===== src/rtl/morse_capture_sequencer.sv =====
// morse_capture_sequencer
// Sequences one Morse capture block: derives its timing thresholds from a
// single unit time, issues the start pulse, turns char/word-end events into
// FIFO entries and re-arms the capture block after every word gap. Entries
// are drained by the downstream decoder over a valid/ready stream.
module morse_capture_sequencer #(
  parameter int PULSE_CNT_W   = 16,
  parameter int MORSE_LEN_W   = 3,
  parameter int MAX_MORSE_LEN = 6,
  parameter int FIFO_DEPTH    = 8
) (
  input  logic                     clk,
  input  logic                     rst_n,
  input  logic                     ce,
  input  logic                     enable,
  input  logic                     flush,
  input  logic [PULSE_CNT_W-1:0]   unit_time,
  input  logic                     signal,
  output logic                     cap_start,
  output logic [PULSE_CNT_W-1:0]   cap_dit_time,
  output logic [PULSE_CNT_W-1:0]   cap_dah_time,
  output logic [PULSE_CNT_W-1:0]   cap_word_time,
  output logic [PULSE_CNT_W-1:0]   cap_tol_time,
  input  logic [MORSE_LEN_W-1:0]   cap_len,
  input  logic [MAX_MORSE_LEN-1:0] cap_dits_dahs,
  input  logic                     cap_error,
  input  logic                     cap_char_end,
  input  logic                     cap_word_end,
  input  logic                     cap_ceo,
  output logic                     out_valid,
  input  logic                     out_ready,
  output logic [MORSE_LEN_W-1:0]   out_len,
  output logic [MAX_MORSE_LEN-1:0] out_dits_dahs,
  output logic                     out_word,
  output logic                     out_error,
  output logic                     busy,
  output logic                     overflow,
  output logic [7:0]               drop_cnt
);

  localparam int ENTRY_W = MORSE_LEN_W + MAX_MORSE_LEN + 2;
  localparam int PTR_W   = (FIFO_DEPTH > 2) ? $clog2(FIFO_DEPTH) : 1;
  localparam logic [PTR_W:0] FIFO_FULL_CNT = (PTR_W + 1)'(FIFO_DEPTH);

  localparam logic [2:0] ST_IDLE    = 3'd0;
  localparam logic [2:0] ST_CONFIG  = 3'd1;
  localparam logic [2:0] ST_ARM     = 3'd2;
  localparam logic [2:0] ST_START   = 3'd3;
  localparam logic [2:0] ST_RUN     = 3'd4;
  localparam logic [2:0] ST_RECOVER = 3'd5;

  // FSM state
  logic [2:0]             state_reg, state_next;
  logic                   char_seen_reg, char_seen_next;
  logic                   word_seen_reg, word_seen_next;
  logic                   char_end_d_reg;
  logic [PULSE_CNT_W-1:0] rec_cnt_reg, rec_cnt_next;
  logic [PULSE_CNT_W:0]   rec_cnt_inc;
  logic                   cfg_load;
  logic                   push_req;
  logic [ENTRY_W-1:0]     push_entry;
  logic                   char_rise, word_rise;

  // Thresholds
  logic [PULSE_CNT_W-1:0] unit_sel;
  logic [PULSE_CNT_W+2:0] dah_wide, word_wide;
  logic [PULSE_CNT_W-1:0] dah_sat, word_sat;
  logic [PULSE_CNT_W-1:0] dit_time_reg, dah_time_reg, word_time_reg, tol_time_reg;

  // FIFO
  logic [ENTRY_W-1:0] mem [FIFO_DEPTH];
  logic [PTR_W-1:0]   wr_ptr_reg, rd_ptr_reg;
  logic [PTR_W:0]     count_reg;
  logic               overflow_reg;
  logic [7:0]         drop_cnt_reg;
  logic               push, push_ok, pop, fifo_full;
  logic [ENTRY_W-1:0] head_entry;

  // A zero unit time would collapse every threshold, so it is promoted to 1.
  // The products are formed three bits wider so overflow is visible.
  assign unit_sel  = (unit_time == '0) ? PULSE_CNT_W'(1) : unit_time;
  assign dah_wide  = {3'b000, unit_sel} + {2'b00, unit_sel, 1'b0};
  assign word_wide = {unit_sel, 3'b000} - {3'b000, unit_sel};
  assign dah_sat   = (|dah_wide[PULSE_CNT_W+2:PULSE_CNT_W])  ? '1 : dah_wide[PULSE_CNT_W-1:0];
  assign word_sat  = (|word_wide[PULSE_CNT_W+2:PULSE_CNT_W]) ? '1 : word_wide[PULSE_CNT_W-1:0];

  assign char_rise   = cap_char_end & ~char_seen_reg;
  assign word_rise   = cap_word_end & ~word_seen_reg;
  assign rec_cnt_inc = {1'b0, rec_cnt_reg} + (PULSE_CNT_W + 1)'(1);

  // Next-state, entry generation and recovery counting, applied on ce
  always_comb begin
    state_next     = state_reg;
    char_seen_next = char_seen_reg;
    word_seen_next = word_seen_reg;
    rec_cnt_next   = rec_cnt_reg;
    cfg_load       = 1'b0;
    push_req       = 1'b0;
    push_entry     = '0;
    if (!enable) begin
      // Leaving a session discards whatever event is on the inputs right now.
      state_next   = ST_IDLE;
      rec_cnt_next = '0;
    end else begin
      case (state_reg)
        ST_IDLE:   state_next = ST_CONFIG;
        ST_CONFIG: begin
          cfg_load   = 1'b1;
          state_next = ST_ARM;
        end
        ST_ARM: begin
          if (!signal) state_next = ST_START;
        end
        ST_START: begin
          char_seen_next = 1'b0;
          word_seen_next = 1'b0;
          state_next     = ST_RUN;
        end
        ST_RUN: begin
          // A falling char_end means a new key-down: the next char_end is fresh.
          if (char_end_d_reg && !cap_char_end) char_seen_next = 1'b0;
          if (cap_ceo) begin
            if (word_rise) begin
              word_seen_next = 1'b1;
              push_req       = 1'b1;
              if (cap_error) begin
                push_entry   = {cap_len, cap_dits_dahs, 1'b1, 1'b1};
                rec_cnt_next = '0;
                state_next   = ST_RECOVER;
              end else if (char_rise) begin
                push_entry = {cap_len, cap_dits_dahs, 1'b1, 1'b0};
                state_next = ST_ARM;
              end else begin
                push_entry = {{MORSE_LEN_W{1'b0}}, {MAX_MORSE_LEN{1'b0}}, 1'b1, 1'b0};
                state_next = ST_ARM;
              end
            end else if (char_rise) begin
              push_req       = 1'b1;
              push_entry     = {cap_len, cap_dits_dahs, 1'b0, cap_error};
              char_seen_next = 1'b1;
            end
          end
        end
        ST_RECOVER: begin
          // Re-arm only after a full word time of uninterrupted idle line.
          if (signal) begin
            rec_cnt_next = '0;
          end else if (rec_cnt_inc >= {1'b0, word_time_reg}) begin
            rec_cnt_next = '0;
            state_next   = ST_ARM;
          end else begin
            rec_cnt_next = rec_cnt_inc[PULSE_CNT_W-1:0];
          end
        end
        default: state_next = ST_IDLE;
      endcase
    end
  end

  // FSM registers advance only on tick enable
  always_ff @(posedge clk or negedge rst_n) begin
    if (!rst_n) begin
      state_reg      <= ST_IDLE;
      char_seen_reg  <= 1'b0;
      word_seen_reg  <= 1'b0;
      char_end_d_reg <= 1'b0;
      rec_cnt_reg    <= '0;
    end else if (ce) begin
      state_reg      <= state_next;
      char_seen_reg  <= char_seen_next;
      word_seen_reg  <= word_seen_next;
      char_end_d_reg <= cap_char_end;
      rec_cnt_reg    <= rec_cnt_next;
    end
  end

  // Thresholds are latched once per session in CONFIG
  always_ff @(posedge clk or negedge rst_n) begin
    if (!rst_n) begin
      dit_time_reg  <= '0;
      dah_time_reg  <= '0;
      word_time_reg <= '0;
      tol_time_reg  <= '0;
    end else if (ce && cfg_load) begin
      dit_time_reg  <= unit_sel;
      dah_time_reg  <= dah_sat;
      word_time_reg <= word_sat;
      tol_time_reg  <= unit_sel >> 1;
    end
  end

  assign cap_start     = (state_reg == ST_START);
  assign busy          = (state_reg != ST_IDLE);
  assign cap_dit_time  = dit_time_reg;
  assign cap_dah_time  = dah_time_reg;
  assign cap_word_time = word_time_reg;
  assign cap_tol_time  = tol_time_reg;

  // FIFO handshake; a push into a full FIFO survives only if a pop frees a slot
  assign push      = ce & push_req;
  assign out_valid = (count_reg != '0);
  assign pop       = out_valid & out_ready;
  assign fifo_full = (count_reg == FIFO_FULL_CNT);
  assign push_ok   = push & (~fifo_full | pop);

  // Entry storage, written at the tail
  always_ff @(posedge clk) begin
    if (push_ok && !flush) mem[wr_ptr_reg] <= push_entry;
  end

  // FIFO pointers, occupancy and drop accounting; flush wins over push/pop
  always_ff @(posedge clk or negedge rst_n) begin
    if (!rst_n) begin
      wr_ptr_reg   <= '0;
      rd_ptr_reg   <= '0;
      count_reg    <= '0;
      overflow_reg <= 1'b0;
      drop_cnt_reg <= '0;
    end else if (flush) begin
      wr_ptr_reg   <= '0;
      rd_ptr_reg   <= '0;
      count_reg    <= '0;
      overflow_reg <= 1'b0;
      drop_cnt_reg <= '0;
    end else begin
      if (push_ok) wr_ptr_reg <= wr_ptr_reg + PTR_W'(1);
      if (pop)     rd_ptr_reg <= rd_ptr_reg + PTR_W'(1);
      case ({push_ok, pop})
        2'b10:   count_reg <= count_reg + (PTR_W + 1)'(1);
        2'b01:   count_reg <= count_reg - (PTR_W + 1)'(1);
        default: count_reg <= count_reg;
      endcase
      if (push && !push_ok) begin
        overflow_reg <= 1'b1;
        if (drop_cnt_reg != 8'hFF) drop_cnt_reg <= drop_cnt_reg + 8'd1;
      end
    end
  end

  // Head entry is shown only while valid so an empty FIFO presents zeros
  assign head_entry = out_valid ? mem[rd_ptr_reg] : '0;
  assign {out_len, out_dits_dahs, out_word, out_error} = head_entry;
  assign overflow = overflow_reg;
  assign drop_cnt = drop_cnt_reg;

endmodule

===== config.mk =====
export PLATFORM = ihp-sg13g2
export DESIGN_NAME = morse_capture_sequencer
export DESIGN_NICKNAME = d
export VERILOG_FILES = /design/src/rtl/morse_capture_sequencer.sv
export SDC_FILE = /design/constraint.sdc
export NUM_CORES = 1
export LEC_CHECK = 0
export BUFFER_PORTS_ARGS = -buffer_cell sg13g2_buf_2
export CAP_MARGIN = 5
export CORE_MARGIN = 25
export CORE_UTILIZATION = 32
export CTS_CLUSTER_SIZE = 8
export DETAILED_ROUTE_END_ITERATION = 6
export HOLD_SLACK_MARGIN = 0.15
export PLACE_DENSITY = 0.45
export SYNTH_ARGS = -nofsm -noshare
export SYNTH_HDL_FRONTEND = slang
export SYNTH_SLANG_ARGS = --single-unit
export TNS_END_PERCENT = 30

===== constraint.sdc =====
create_clock -name clk -period 5.2 [get_ports clk]
set_input_delay 1.04 -clock clk [delete_from_list [all_inputs] [get_ports clk]]
set_output_delay 1.04 -clock clk [all_outputs]
set_load 0.005 [all_outputs]

# == Yosys cells after proc, flatten, opt, wreduce, memory -nomap -nowiden ==
# Memories as Yosys holds them, arrays and structs flattened.
# Cells that the tools add are included.
# totals
reg_bits,104
latchBits,0
ram_bits,88
romBits,0
in_bits,36
output_inout_bits,87
word_cells,129
memories,1
# memory_table
name,words,word_bits,rd,rd_clocked_by_memory_dff,write_ports,line,source
mem,8,11,1,0,1,71,logic [ENTRY_W-1:0] mem [FIFO_DEPTH];
# classes
add_sub_neg,8
mul,0
div_mod_pow,0
order_cmp,1
eq_ne,18
shifts,0
n_mux,54
n_bitwise,9
n_reduce_logical,24
# ops
op,count
two-way mux 16 bit,9
two-way mux 11 bit,8
two-way mux 3 bit,11
case mux 16 bit (2 select lines),1
two-way mux 8 bit,3
subtractor 19 x 16 -> 19 bit,1
adder 16 x 17 -> 18 bit,1
!= test 3 bit (second input constant),6
case mux 3 bit (6 select lines),1
adder 16 x 1 -> 17 bit (second input constant),1
>= comparator 17 x 16 -> 1 bit,1
two-way mux 1 bit,17
logical NOT 16 bit,1
AND reduction 5 bit,2
nonzero test 2 bit,5
adder 8 x 1 -> 8 bit (second input constant),1
!= test 8 bit (second input constant),1
case mux 4 bit (2 select lines),1
adder 3 x 1 -> 3 bit (second input constant),2
equality test 3 x 2 -> 1 bit (second input constant),2
equality test 3 bit (second input constant),2
AND reduction 6 bit,1
nonzero test 3 bit,2
OR reduction 3 bit,2
other kinds (19),32

# == Longest topological paths before layout ==
# depth
ltp_word,13
ltp_mapped,15
ltp_nobuf,10

# == Worst setup path after synthesis ==
# OpenSTA, ideal clock, no wires.
# synth_timing
path_type,input to register
from,input port unit_time[3]
to,"register word_time_reg[15], in the netlist cap_word_time[15]"
setup_ns,0.123
t_arrival_ns,2.542
required_ns,5.077
setup_slack_ns,2.534
cell_stages,13
n_path_buf,3
cell_sequence,buf_1 nand2b_1 a221oi_1 nor3_2 a221oi_1 or3_1 buf_1 a221oi_1 buf_1 nor4_1 nor4_1 xnor2_1 a21oi_1
# synth_via
elab_chain_len,5
# synth_lines
item,line,source
start: declaration,17,"input logic [PULSE_CNT_W-1:0] unit_time,"
logical NOT 16 bit,81,assign unit_sel = (unit_time == '0) ? PULSE_CNT_W'(1) : unit_time;
two-way mux 16 bit (*),81,
subtractor 19 x 16 -> 19 bit (*),83,"assign word_wide = {unit_sel, 3'b000} - {3'b000, unit_sel};"
OR reduction 3 bit,85,assign word_sat = (|word_wide[PULSE_CNT_W+2:PULSE_CNT_W]) ? '1 : word_wide[PULSE_CNT_W-1:0];
two-way mux 16 bit (*),85,
end signal: assignment,187,word_time_reg <= word_sat;
end: declaration,68,"logic [PULSE_CNT_W-1:0] dit_time_reg, dah_time_reg, word_time_reg, tol_time_reg;"
# Every way passes the cells marked *; elsewhere a longest branch is shown, timed or not.
# A chain may end at the register's enable or synchronous reset.

# == Final worst setup path ==
# layout_timing
from,register rd_ptr_reg[2]
to,output port out_dits_dahs[3]
# layout_via
elab_chain_len,2
# layout_lines
item,line,source
start: declaration,72,"logic [PTR_W-1:0] wr_ptr_reg, rd_ptr_reg;"
start signal: assignment,227,if (pop) rd_ptr_reg <= rd_ptr_reg + PTR_W'(1);
memory (8 x 11 bit),-,
two-way mux 11 bit,241,assign head_entry = out_valid ? mem[rd_ptr_reg] : '0;
end: declaration,33,"output logic [MAX_MORSE_LEN-1:0] out_dits_dahs,"
# Every way passes these cells.

==> metrics <==
cell types occupying the most area after synthesis dfrbpq_1 46%, mux2_1 11%, mux4_1 4.4%, buf_1 4.1%, nor2_1 4.0%; CP Launch Point rd_ptr_reg[2]; crit-path cells buf_1 -> buf_1 -> mux4_1 -> nand2_1 -> a21oi_1 -> buf_2; largest family of logic cells by synthesized area simple AND/OR/NAND/NOR gates; GRT Total Usage 6.01%; Largest Register mem; period utilization 58.1%; Core Area 57600 µm²; worst r2r src rec_cnt_reg[0]; setup slack, reg-to-reg 2620 ps; Final HPWL DP 29500 µm; Compound-Gate Fraction of Synth Area 8.63%; Min-Delay Endpoint word_seen_reg; static leakage 2340 nW; syn_area_per_cell 17.0 µm²; WL final 39300 µm; vias in the first global route 8732; worst-path maximum fanout 8; Final min period 3020 ps; First-pass DRT Iterations 4; # Taps 0; DRC Markers 0; Synth cell types 37; FMAX 331 MHz; cells on worst reg2reg path 12; critical path type reg2out; initial antenna violation count 0; post-synthesis simple-gate area fraction 19.2%; DR WL/cell 29.1 µm; post-synthesis register bit count 177; H-tree depth 5; Hold Violations, Final 0; Yosys warnings 1; Fillers 3652; fin. max-slew vios 0; via count 8089; Die X 293 µm; worst path bufs/invs 3; placed cells 1286; CP max-delay cell buf_1; pin count of the biggest net entering global routing 17; die area 85600 µm²; peak supply drop 0.00240 V; final setup fails 0; RSZ-0062 raised after global routing false; sum of negative setup slack 0 ps; initial DRC count 319; commonest non-fill, non-tap cells in the layout 177 x dfrbpq_1, 121 x buf_2, 111 x mux2_1; max cap viols 0; TritonCTS Buffers 49; area post-placement 20200 µm²; Critical Path RT 4160 ps; flip-flop count of the largest register after layout 88; share of layout cells above drive strength 1 13.0%; I/O pin total 123; post-synthesis mux area share 15.1%; failing checks max-fanout violations; Crit path top cell by count buf_1; CP delay by family, top buffers and inverters; XOR/XNOR Fraction of Synth Area 4.31%; initial core utilization 32.7%; first-pass GRT wire length 59600 µm; Setup Fix Bufs, Post-CTS 0; Clock Latency Late Sink 380 ps; PostCTS Resize Cnt 0; Worst setup EP type primary output; Die Ht 293 µm; commonest non-fill, non-tap cell in the layout dfrbpq_1; min-delay src word_seen_reg; Hold-fix buffers, CTS 0; PwrDens 190 nW/µm²; area delta synth->final 15.5%; post-layout instance area 21800 µm²; worst r2r dst rec_cnt_reg[6]; Synth top area share 46.0%; Crit path arrival time 1980 ps; clk_skew 7.22 ps; hold crit path type reg2reg; CTS Root Cell buf_8; final core occ 37.8%; Syn Std Cell Area 18800 µm²; Final Non-Filler Cells 1350; Port Buffer Count 121; outcome finished with violations; slowest stage delay, CP 410 ps; WHS Path Cells 2; Final nets 1373; synthesized instance count 1109; largest area contributor in the netlist dfrbpq_1; global route overflow 0; antenna cells 0; max-fanout violation count 1; routed vias/inst 5.99; Setup crit start kind flop; worst slew pin tran 679 ps; Clk pin slew, worst setup/hold paths 30 ps; cell row count 63; TritonCTS clock tree done; Final GP Congestion 0.527; CTS max path bufs 3; Antenna Nets Post-Route 0; sequential share of the synthesized area 46.0%; clock sink total 177; Max-slew headroom 72.9%
-- logic make-up (layout without fill, tap and decap cells) --
group,after synthesis,count (layout)
buffers and inverters,160,314
other,2,89
muxes,133,133
and+or+nand+nor,419,419
AOI/OAI and AO/OA,162,162
xor gates and xnor gates,56,56
DFF,177,177
-- synthesized netlist by cell type --
cell type,count
mux2_1,111
a221oi_1,16
nand4_1,26
and2_1,31
buf_1,107
o21ai_1,48
a21oi_1,75
tiehi,1
nor3_2,1
or4_1,3
nor3_1,35
buf_2,4
nor2_1,103
xor2_1,21
nor4_1,9
nand2_2,1
a21oi_2,1
mux4_1,22
and3_1,2
buf_16,1
and2_2,1
buf_8,5
nand2_1,81
inv_1,38
nor4_2,1
nand2b_1,32
nand3_1,49
a22oi_1,9
buf_4,5
a21o_1,13
xnor2_1,35
dfrbpq_1,177
tielo,1
or2_1,11
or3_1,7
nand3b_1,2
nor2b_1,24
-- routing by layer --
layer / routed length, µm / track usage, % / up-vias
Metal1: - / - / 4322
Metal2: 19600 / 13.4 / 3723
Metal3: 19400 / 10.9 / 44
Metal4: 220 / 0 / 0
Metal5: 0 / 0 / -
-- worst min-delay path, cell delays in order (launching register included) --
cell	delay (ps)
dfrbpq_1	170
inv_1	40
a22oi_1	50
-- report_power, final --
part	switching [mW]	internal (mW)	total, mW
sequential	0.101	2.07	2.17
clock	0.472	0.922	1.40
combinational	0.281	0.282	0.564
-- worst max-delay path by stage --
stage                              endpoint  depth (start not counted)
final                      out_dits_dahs[3]                          6
after global routing       out_dits_dahs[3]                          6
after CTS                  out_dits_dahs[3]                          6
after detailed placement    cap_dah_time[0]                         13
after global placement            mem[0][7]                          9
after floorplan           cap_word_time[15]                         13
-- final cells by class --
type / count / area (µm²) / share of cell area (%)
clock inverter: 15 / 81.6 / 0.375
inverter: 38 / 207 / 0.950
clock buffer: 49 / 1500 / 6.91
sequential: 177 / 8670 / 39.8
tie: 89 / 646 / 2.97
timing repair buffer: 212 / 1760 / 8.08
multi-input combinational: 770 / 8900 / 40.9
-- through the flow --
step	hold WS (ps)	power, mW	setup slack [ps]
after floorplan	266	2.48	2530
after global placement	278	2.77	2030
after detailed placement	283	2.77	1940
after CTS	292	4.18	2110
after global routing	317	4.31	2020
final	288	4.13	2180
Note: power is estimated with default switching activity, not from simulation.
